**src/rtl/tristate_bus_pkg.sv**
```systemverilog
// tristate_bus_pkg: shared reader FSM state type and sizing helpers
package tristate_bus_pkg;
    localparam int STATE_W = 2;
    typedef enum logic [STATE_W-1:0] {IDLE, SETTLE, CAPTURE, WAIT_RELEASE} state_t;
    function automatic int level_w(input int depth);
        return $clog2(depth) + 1;
    endfunction
endpackage

```
**src/rtl/bus_sync_fifo.sv**
```systemverilog
// bus_sync_fifo: synchronous FIFO; a push on full is accepted only when a pop frees a slot the same cycle
module bus_sync_fifo import tristate_bus_pkg::*; #(
    parameter int W = 8,
    parameter int DEPTH = 4
) (
    input  logic                        clk,
    input  logic                        reset,
    input  logic                        push,
    input  logic                        pop,
    input  logic [W-1:0]                din,
    output logic [W-1:0]                dout,
    output logic                        full,
    output logic                        empty,
    output logic [level_w(DEPTH)-1:0]   level
);
    localparam int AW = $clog2(DEPTH);
    localparam int LW = level_w(DEPTH);
    logic [W-1:0] mem [DEPTH];
    logic [AW-1:0] wr_ptr, rd_ptr;
    logic push_ok, pop_ok;
    assign empty = level == '0;
    assign full = level == LW'(DEPTH);
    assign pop_ok = pop && !empty;
    assign push_ok = push && (!full || pop_ok);
    assign dout = empty ? '0 : mem[rd_ptr];
    always_ff @(posedge clk)
        if (push_ok && !reset) mem[wr_ptr] <= din;
    always_ff @(posedge clk)
        if (reset) begin
            wr_ptr <= '0;
            rd_ptr <= '0;
            level <= '0;
        end else begin
            if (push_ok) wr_ptr <= wr_ptr + 1'b1;
            if (pop_ok) rd_ptr <= rd_ptr + 1'b1;
            level <= level + LW'(push_ok) - LW'(pop_ok);
        end
endmodule

```
**src/rtl/tristate_bus_reader.sv**
```systemverilog
// tristate_bus_reader: captures one settled word per bus_en window into a FIFO; BUS_PARITY_EN adds parity check
module tristate_bus_reader import tristate_bus_pkg::*; #(
    parameter int WIDTH = 8,
    parameter int DEPTH = 4,
    parameter int SYNC_STAGES = 2,
    parameter int SETTLE_CYCLES = 2
) (
    input  logic                        clk,
    input  logic                        reset,
    input  logic                        bus_en,
    input  logic [WIDTH-1:0]            bus_data,
    output logic [WIDTH-1:0]            out_data,
    output logic                        out_valid,
    input  logic                        out_ready,
    output logic                        overflow,
    output logic [level_w(DEPTH)-1:0]   fifo_level,
    output logic                        busy
`ifdef BUS_PARITY_EN
    ,
    input  logic                        bus_parity,
    output logic                        out_err
`endif
);
    localparam int CW = $clog2(SETTLE_CYCLES + 1);
`ifdef BUS_PARITY_EN
    localparam int FW = WIDTH + 1;
`else
    localparam int FW = WIDTH;
`endif
    state_t state, state_n;
    logic [CW-1:0] cnt, cnt_n;
    logic [SYNC_STAGES-1:0] sync;
    logic [WIDTH-1:0] data_q;
    logic bus_en_s, push, full, empty;
    logic [FW-1:0] din, dout;
    assign bus_en_s = sync[SYNC_STAGES-1];
    assign out_data = dout[WIDTH-1:0];
    assign out_valid = !empty;
    assign busy = state != IDLE;
`ifdef BUS_PARITY_EN
    logic par_q;
    // stored bit is 1 when {data, parity} has odd weight, i.e. even parity failed
    assign din = {^{data_q, par_q}, data_q};
    assign out_err = dout[WIDTH];
    always_ff @(posedge clk)
        if (reset) par_q <= 1'b0;
        else par_q <= bus_parity;
`else
    assign din = data_q;
`endif
    always_ff @(posedge clk)
        if (reset) begin
            state <= IDLE;
            cnt <= '0;
            sync <= '0;
            data_q <= '0;
            overflow <= 1'b0;
        end else begin
            state <= state_n;
            cnt <= cnt_n;
            sync <= {sync[SYNC_STAGES-2:0], bus_en};
            data_q <= bus_data;
            if (push && full && !out_ready) overflow <= 1'b1;
        end
    always_comb begin
        state_n = state;
        cnt_n = cnt;
        push = 1'b0;
        case (state)
            IDLE: if (bus_en_s) begin
                state_n = SETTLE;
                cnt_n = '0;
            end
            SETTLE:
                if (!bus_en_s) state_n = IDLE;
                else if (cnt == CW'(SETTLE_CYCLES - 1)) state_n = CAPTURE;
                else cnt_n = cnt + 1'b1;
            CAPTURE: begin
                push = 1'b1;
                state_n = WAIT_RELEASE;
            end
            WAIT_RELEASE: if (!bus_en_s) state_n = IDLE;
            default: state_n = IDLE;
        endcase
    end
    bus_sync_fifo #(.W(FW), .DEPTH(DEPTH)) u_fifo (
        .clk(clk),
        .reset(reset),
        .push(push),
        .pop(out_ready),
        .din(din),
        .dout(dout),
        .full(full),
        .empty(empty),
        .level(fifo_level)
    );
endmodule
```
**config.mk**
```make
export PLATFORM = ihp-sg13g2
export DESIGN_NAME = tristate_bus_reader
export DESIGN_NICKNAME = d
export VERILOG_FILES = /design/src/rtl/tristate_bus_pkg.sv /design/src/rtl/bus_sync_fifo.sv /design/src/rtl/tristate_bus_reader.sv
export SDC_FILE = /design/constraint.sdc
export NUM_CORES = 1
export LEC_CHECK = 0
export BUFFER_PORTS_ARGS = -buffer_cell sg13g2_buf_4
export CELL_PAD_IN_SITES_DETAIL_PLACEMENT = 0
export CELL_PAD_IN_SITES_GLOBAL_PLACEMENT = 1
export CORE_MARGIN = 24
export CORE_UTILIZATION = 53
export DETAILED_ROUTE_END_ITERATION = 8
export PLACE_DENSITY_LB_ADDON = 0.1
export SKIP_LAST_GASP = 1
export SLEW_MARGIN = 20
export SYNTH_ARGS = -nofsm -noshare
export SYNTH_HDL_FRONTEND = slang
export SYNTH_HIERARCHICAL = 1
export SYNTH_SLANG_ARGS = --single-unit
```
**constraint.sdc**
```tcl
create_clock -name clk -period 2.95 [get_ports clk]
set_clock_uncertainty 0.2 [all_clocks]
set_input_delay 0.4425 -clock clk [delete_from_list [all_inputs] [get_ports clk]]
set_output_delay 0.4425 -clock clk [all_outputs]
set_load 0.01 [all_outputs]
```
==> results.cfg, run 1 <==
[placement]
placement.io_buffers = 25
placement_stage_cell_area_sq_um = 5280
place_congestion = 0.489
detailedPlacementHpwl_um = 4610
dp_worst_setup_slack_ns = 1.12

[synthesis]
flop_and_latch_count_out_of_synthesis = 56
yosys-top-cells-area = sg13g2_dfrbpq_1 (60%), sg13g2_mux2_1 (13%), sg13g2_mux4_1 (6.7%)
postSynthCellCount = 192
netlist-cell-type-count = 30
synth_top_area_frac = 0.600
synth_sequential_area_ratio = 0.600
mappedNetlistArea_sq_um = 4570
yosys.area.top_type = sg13g2_dfrbpq_1
synth.yosys.warnings = 4
synth_area_per_cell_sq_um = 23.8

[drt]
firstDrtPassIters = 4
total_detailed_routing_wirelength_um = 6210
via_count = 1470
post_route_ant_nets = 0
detail_route.iter0.violations = 79
post_drt_wl_per_cell_um = 22.3
remaining_drc_errors = 0
avgViaCountPerCell = 5.27

[run]
drv_cap = 0

[sta]
count_of_final_hold_check_violations = 0
tightestPinTransition_ns = 0.656
timing.final.crit_share = 0.629
rsz0062_at_grt = false
achievable-frequency_mhz = 539
timing.final.ws_setup_ns = 1.09
setup_tns_after_final_layout_ns = 0
setup_viol = 0
timing.final.max_slew_violations = 0
fanout_violations = 0
relSlewSlack = 0.738
timing.final.crit_period_ns = 1.86

[clock_network]
hold_buffers = 0
postCtsSetupBuffers = 0
cts_inserted_buffers = 9
cts_repair_resize_count = 0
clock_tree.htree_level_count = 3
clock_path_buffers = 2
clkSlewWorstSetupHoldPaths_ns = 0.05
cts-root-buf = sg13g2_buf_4
clk-insertion-delay-late_ns = 0.23
clkSinkCount = 56
tritoncts = built

[setup_path]
reg2reg_slack_ns = 1.15
data_arrival_time_of_the_critical_path_ns = 1.21
critical_path.reg2reg.endpoint = u_fifo/mem[0][3]
timing_worst_setup_path_type = flop to output port
worstSetupEndpoint = out_data[5]
crit_start = u_fifo/level[2]
worstSetupEndpointType = output port
startpoint_type = flop
r2r-start = state[1]
crit_fanout = 8
timing.reg2reg.worst_path_depth = 5
critical_path_data_required_time_ns = 2.31

[power_and_ir_drop]
net_switching_share_of_the_total_power = 0.130
powerDensity_nw_per_um2 = 248
clockPowerShare = 0.197
vdd_ir_drop_max_mv = 1.80
share_seq_of_total_power = 0.775
leakagePower_nw = 197
cell_internal_pwr_mw = 1.17
combinationalPowerShare = 0.028
p_switching_uw = 174

[floorplan]
core_region_area_sq_um = 8050
core.rowCount = 23
starting_density = 0.568
die_area_sq_um = 19900
tap_cells = 0
ios = 26
die_height_um = 141
dieWidth_um = 141

[global_route]
grt_pass1_vias = 1529
grt_pass1_wl_um = 9660
grt_start_max_net_pins = 9
antenna_found_initial = 0
grt-ovfl-total = 0
grt_usage = 0.0457

[cells_and_area]
layout-area-overhead-vs-synth_pct = 18.4
layout-drive-gt1-share = 0.140
net_count_reported_at_finish = 293
finalInstanceArea_sq_um = 5410
final_cell_mix = sg13g2_dfrbpq_1 (56), sg13g2_tiehi (56), sg13g2_buf_4 (34), sg13g2_mux2_1 (32), sg13g2_nor2b_1 (24)
final.fill_count = 370
antenna_cells_inserted = 0

[status]
status = complete, no violations

[hold_path]
holdCritStartpoint = sync[0]
min-delay-path-class = flop to flop
## critical path: stages, from the launching register on
cell and delay, ns:
sg13g2_dfrbpq_1 0.25, sg13g2_nor3_1 0.35, sg13g2_buf_1 0.23, sg13g2_nor2b_1 0.07
sg13g2_buf_4 0.08
## metrics by stage
stage	hold WS [ns]	util	std cells	total power, mW
2_1_floorplan	0.0464	-	246	1.08
3_3_place_gp	0.0480	0.656	270	1.09
3_5_place_dp	0.0603	0.656	270	1.09
4_1_cts	0.0767	0.672	279	1.35
5_1_grt	0.0804	0.672	279	1.38
6_report	0.0734	0.672	279	1.34
## flip-flops by register name, indices dropped and copies added (netlist names), named ones only
signal,flops
state,2
u_fifo/level,3
sync,2
cnt,2
data_q,8
u_fifo/rd_ptr,2
u_fifo/mem,32
u_fifo/wr_ptr,2
overflow,1
## layer usage
layer / part of all wire / wire length [um] / global-route usage / up-vias
Metal1: - / - / - / 840
Metal2: 0.55 / 3440 / 0.113 / 614
Metal3: 0.44 / 2730 / 0.0739 / 16
Metal4: 0.0052 / 32 / 0 / 0
Metal5: 0 / 0 / 0 / -
## synthesized netlist by cell type, drive strengths merged
master / number
and4: 1
a221oi: 2
nor4: 3
or3: 1
or2: 3
nor2: 8
nand3: 2
mux2: 32
o21ai: 3
nor3: 3
a21oi: 7
dfrbpq: 56
and3: 2
tiehi: 2
nor2b: 26
xnor2: 2
xor2: 2
and2: 1
inv: 4
nand3b: 3
nand4: 2
nand2: 2
mux4: 8
nand2b: 7
buf: 10
## kinds of logic (layout without fill, tap and decap cells)
kind of cell	Yosys count	in the layout	synth area share
AO/OA/AOI/OAI	12	12	0.0262
buffers and inverters	14	47	0.0290
other	2	56	0.00317
flip-flops	56	56	0.600
AND/OR/NAND/NOR	64	64	0.136
XOR/XNOR	4	4	0.0127
multiplexers	40	40	0.194
## layout make-up
type | instances | area, sq um | area share
timing repair buffer | 34 | 428 | 0.0791
inverter | 4 | 21.8 | 0.00402
sequential | 56 | 2740 | 0.507
multi-input combinational | 120 | 1680 | 0.311
tie | 56 | 406 | 0.0751
clock buffer | 9 | 131 | 0.0241
## power groups by stage
stage               Combinational (mW)  Clock, mW  Sequential [mW]
floorplan                       0.0255          0             1.05
global placement                0.0362          0             1.06
detailed placement              0.0368          0             1.06
CTS                             0.0368      0.277             1.04
global route                    0.0415      0.302             1.04
finish                          0.0376      0.265             1.04
## worst min-delay path by stage
stage	endpoint	cells after the start
global route	sync[1]	1
CTS	sync[1]	1
global placement	sync[1]	1
detailed placement	sync[1]	1
floorplan	sync[1]	1
finish	sync[1]	1
No activity file was read; power rests on OpenSTA's default activity.
==> inputs of run 2 (changes only) <==
--- a/config.mk
+++ b/config.mk
@@ -9,7 +9,7 @@
 export CELL_PAD_IN_SITES_DETAIL_PLACEMENT = 0
 export CELL_PAD_IN_SITES_GLOBAL_PLACEMENT = 1
 export CORE_MARGIN = 24
-export CORE_UTILIZATION = 53
+export CORE_UTILIZATION = 44
 export DETAILED_ROUTE_END_ITERATION = 8
 export PLACE_DENSITY_LB_ADDON = 0.1
 export SKIP_LAST_GASP = 1
==> constraint.sdc (replaced) <==
create_clock -name clk -period 1.7 [get_ports clk]
set_clock_uncertainty 0.2 [all_clocks]
set_input_delay 0.255 -clock clk [delete_from_list [all_inputs] [get_ports clk]]
set_output_delay 0.255 -clock clk [all_outputs]
set_load 0.01 [all_outputs]
==> run 2 against run 1 <==
- flip-flop and latch count is the same
- clock-buffer cell count unchanged
- routed wire length is 8.7% higher
- sequential share of layout area shrank 2.0 points
- total power up 74%
- critical path type is now flop to flop
- largest power group unchanged
==> results.cfg, run 2 (synthesis gave the netlist of run 1 again) <==
[sta]
relSlewSlack = 0.727
setup_viol = 0
fanout_violations = 0
tightestPinTransition_ns = 0.684
timing.final.max_slew_violations = 0
rsz0062_at_grt = false
count_of_final_hold_check_violations = 0
achievable-frequency_mhz = 643
timing.final.crit_share = 0.915
timing.final.crit_period_ns = 1.56

[drt]
post_route_ant_nets = 0
avgViaCountPerCell = 5.20
detail_route.iter0.violations = 94
post_drt_wl_per_cell_um = 22.9
total_detailed_routing_wirelength_um = 6750
firstDrtPassIters = 4
via_count = 1535
remaining_drc_errors = 0

[cells_and_area]
layout-area-overhead-vs-synth_pct = 23.3
final_cell_mix = sg13g2_dfrbpq_1 (56), sg13g2_tiehi (56), sg13g2_buf_4 (34), sg13g2_mux2_1 (32), sg13g2_nor2b_1 (24)
post-route-util = 0.564
layout-drive-gt1-share = 0.139
largest_register_ffs = 32
top_registers = u_fifo/mem x32, data_q x8, u_fifo/level x3
antenna_cells_inserted = 0
net_count_reported_at_finish = 309
most_flop_heavy_register = u_fifo/mem
finalInstanceArea_sq_um = 5640

[power_and_ir_drop]
combinationalPowerShare = 0.034
net_switching_share_of_the_total_power = 0.129
cell_internal_pwr_mw = 2.04
powerDensity_nw_per_um2 = 416
leakagePower_nw = 304
vdd_ir_drop_max_mv = 2.36
clockPowerShare = 0.195
share_seq_of_total_power = 0.771
p_switching_uw = 301

[clock_network]
clock_tree.htree_level_count = 3
hold_buffers = 10
tritoncts = built
clock_path_buffers = 2
cts-root-buf = sg13g2_buf_4
clkSlewWorstSetupHoldPaths_ns = 0.05
clk-insertion-delay-late_ns = 0.23
postCtsSetupBuffers = 0
cts_repair_resize_count = 0
clkSinkCount = 56
cts_inserted_buffers = 9

[placement]
placement_stage_cell_area_sq_um = 5350
placement.io_buffers = 25
place_congestion = 0.456
detailedPlacementHpwl_um = 4980

[floorplan]
die_area_sq_um = 22500
tap_cells = 0
core.rowCount = 26
core_region_area_sq_um = 10000
ios = 26
die_height_um = 150
starting_density = 0.457
dieWidth_um = 150

[run]
drv_cap = 0

[global_route]
grt_usage = 0.0443
grt_pass1_vias = 1660
grt_start_max_net_pins = 9
grt-ovfl-total = 0
grt_pass1_wl_um = 10700
antenna_found_initial = 0

[setup_path]
worstSetupEndpointType = flop
crit_fanout = 8
worst-path-buf-inv = 0
cpPeakStageDelay_ns = 0.57
crit_slowest_cell = sg13g2_nand4_1
timing_worst_setup_path_type = flop to flop
path_cells = or2_1 -> or2_2 -> nand4_1 -> mux2_1
data_arrival_time_of_the_critical_path_ns = 1.47
startpoint_type = flop
category_of_cells_accounting_for_the_largest_share_of_critical_path_delay = simple AND/OR/NAND/NOR gates
critical_path_data_required_time_ns = 1.62

[status]
status = complete, no violations

[hold_path]
min-delay-path-class = flop to flop
==> run 2: worst paths after layout <==
| path | slack, ns | from | endpoint | cells after the start |
|---|---|---|---|---|
| max | 0.14 | u_fifo/level[0] | u_fifo/mem[3][5] | 4 |
| min | 0.06 | sync[0] | sync[1] | 1 |
| max reg2reg | 0.14 | u_fifo/level[0] | u_fifo/mem[3][5] | 4 |
| min reg2reg | 0.06 | sync[0] | sync[1] | 1 |
==> run 2: metrics by stage <==
stage	TNS [ns]	power (mW)	hold WS, ns	setup WS (ns)	cells
floorplan	0	1.87	0.0464	0.266	246
global placement	0	1.90	0.0483	0.0413	276
detailed placement	-0.0995	1.90	0.0481	-0.0175	276
CTS	0	2.37	0.0608	0.0683	295
global route	0	2.42	0.0749	0.00203	295
finish	0	2.34	0.0615	0.145	295
==> run 2: power groups by stage <==
stage	Sequential (mW)	Clock, mW	Combinational [mW]
after floorplan	1.83	0	0.0442
after global placement	1.83	0	0.0633
after detailed placement	1.83	0	0.0635
after CTS	1.81	0.483	0.0780
after global routing	1.81	0.525	0.0877
final	1.81	0.457	0.0791
==> run 2: metal layers <==
layer | up-vias | global-route usage | wire (um)
Metal2 | 650 | 0.115 | 3780
Metal5 | - | 0 | 0
Metal1 | 871 | - | -
Metal3 | 14 | 0.0676 | 2910
Metal4 | 0 | 0 | 52
==> run 2: layout make-up <==
type | instances | area, sq um
Fill cell | 524 | 4360
Sequential cell | 56 | 2740
Multi-Input combinational cell | 120 | 1680
Timing Repair Buffer | 50 | 653
Tie cell | 56 | 406
Clock buffer | 9 | 131
Inverter | 4 | 21.8
==> inputs of run 3 (changes only) <==
--- a/config.mk
+++ b/config.mk
@@ -11,6 +11,7 @@
 export CORE_MARGIN = 24
 export CORE_UTILIZATION = 44
 export DETAILED_ROUTE_END_ITERATION = 8
+export MAX_ROUTING_LAYER = Metal4
 export PLACE_DENSITY_LB_ADDON = 0.1
 export SKIP_LAST_GASP = 1
 export SLEW_MARGIN = 20
==> run 3 against run 2 <==
- design area is the same
- final cell count unchanged
- flip-flop and latch count did not move
- critical path type unchanged
- largest cell class unchanged
- largest power group unchanged
==> results.cfg, run 3 (synthesis gave the netlist of run 1 again) <==
[clock_network]
cts_repair_resize_count = 0
tritoncts = built
clkSinkCount = 56
clkSlewWorstSetupHoldPaths_ns = 0.05
cts-root-buf = sg13g2_buf_4
clock_tree.htree_level_count = 3
cts_inserted_buffers = 9
clock_path_buffers = 2
clk-insertion-delay-late_ns = 0.23

[sta]
count_of_final_hold_check_violations = 0
fanout_violations = 0
setup_viol = 0
timing.final.crit_share = 0.910
timing.final.crit_period_ns = 1.55
achievable-frequency_mhz = 646
rsz0062_at_grt = false
tightestPinTransition_ns = 0.672
timing.final.max_slew_violations = 0
relSlewSlack = 0.732
setup_tns_after_final_layout_ns = 0

[setup_path]
cpPeakStageDelay_ns = 0.56
critical_path.reg2reg.endpoint = u_fifo/mem[3][5]
data_arrival_time_of_the_critical_path_ns = 1.46
worstSetupEndpoint = u_fifo/mem[3][5]
timing_worst_setup_path_type = flop to flop
crit_slowest_cell = sg13g2_nand4_1
critical_path_data_required_time_ns = 1.62
crit_fanout = 8
reg2reg_slack_ns = 0.15
worstSetupEndpointType = flop
path_cells = or2_1 -> or2_2 -> nand4_1 -> mux2_1
crit_start = u_fifo/level[0]
r2r-start = u_fifo/level[0]
timing.reg2reg.worst_path_depth = 4
startpoint_type = flop

[placement]
placement_stage_cell_area_sq_um = 5350
placement.io_buffers = 25
detailedPlacementHpwl_um = 4980
place_congestion = 0.557

[global_route]
grt_pass1_vias = 1675
grt-ovfl-total = 0
grt_usage = 0.0615
grt_start_max_net_pins = 9
grt_pass1_wl_um = 10700
antenna_found_initial = 0

[floorplan]
tap_cells = 0
core.rowCount = 26
die_height_um = 150
starting_density = 0.457
dieWidth_um = 150
die_area_sq_um = 22500
ios = 26
core_region_area_sq_um = 10000

[status]
status = complete, no violations

[drt]
via_count = 1531
remaining_drc_errors = 0
detail_route.iter0.violations = 80
avgViaCountPerCell = 5.19
total_detailed_routing_wirelength_um = 6750
post_route_ant_nets = 0
post_drt_wl_per_cell_um = 22.9
firstDrtPassIters = 4

[power_and_ir_drop]
powerDensity_nw_per_um2 = 416
vdd_ir_drop_max_mv = 2.35
total_power_mw = 2.34
leakagePower_nw = 304

[run]
drv_cap = 0

[hold_path]
min-delay-path-class = flop to flop
holdCritStartpoint = sync[0]

[cells_and_area]
finalInstanceArea_sq_um = 5640
top_registers = u_fifo/mem x32, data_q x8, u_fifo/level x3
final_cell_mix = sg13g2_dfrbpq_1 (56), sg13g2_tiehi (56), sg13g2_buf_4 (34), sg13g2_mux2_1 (32), sg13g2_nor2b_1 (24)
net_count_reported_at_finish = 309
antenna_cells_inserted = 0
layout-area-overhead-vs-synth_pct = 23.3
largest_register_ffs = 32
most_flop_heavy_register = u_fifo/mem
layout-drive-gt1-share = 0.139
==> run 3: cell counts in the layout (fill, tap and decap cells not counted) <==
Identical to the previous run, type by type.
==> run 3: where the power goes <==
part	total (mW)	internal, mW	switching, mW
Combinational	0.0790	0.0490	0.0300
Clock	0.456	0.195	0.260
Sequential	1.81	1.80	0.00973
Total	2.34	2.04	0.300
==> run 3: metrics by stage <==
step                utilization  hold slack (ns)  std cells  setup WS, ns
floorplan                     -           0.0464        246         0.266
global placement          0.534           0.0483        276        0.0413
detailed placement        0.534           0.0481        276       -0.0175
CTS                       0.564           0.0608        295        0.0683
global route              0.564           0.0749        295       0.00203
finish                    0.564           0.0616        295         0.153
==> run 3: what timing repair did <==
action                                 4_1_cts  5_1_grt
setup buffers                                0        0
hold buffers                                10        0
endpoints found under the hold margin       13        0
==> run 3: worst max-delay path, delay by kind of cell (launching register included) <==
kind	cells	cell delay [ns]
simple gates	3	0.77
mux	1	0.25
flops	1	0.21
==> run 3: cell type report <==
type	instances	area, sq um
fillers	524	4360
repair buffers	50	653
clock buffers	9	131
flip-flops and latches	56	2740
multi-input cells	120	1680
tie cells	56	406
inverters	4	21.8
==> run 3: worst min path at each step <==
stage / endpoint / slack (ns) / depth (start not counted)
after floorplan: sync[1] / 0.05 / 1
after global placement: sync[1] / 0.05 / 1
after detailed placement: sync[1] / 0.05 / 1
after CTS: sync[1] / 0.06 / 1
after global routing: sync[1] / 0.07 / 1
final: sync[1] / 0.06 / 1
==> run 3: metal layers <==
metal   up-vias  part of all wire  track usage  wire length [um]
Metal1      872                 -            -                 -
Metal2      637              0.56        0.115              3760
Metal3       22              0.43       0.0678              2900
Metal4        0             0.014            0                93
Metal5        -                 0            -                 0
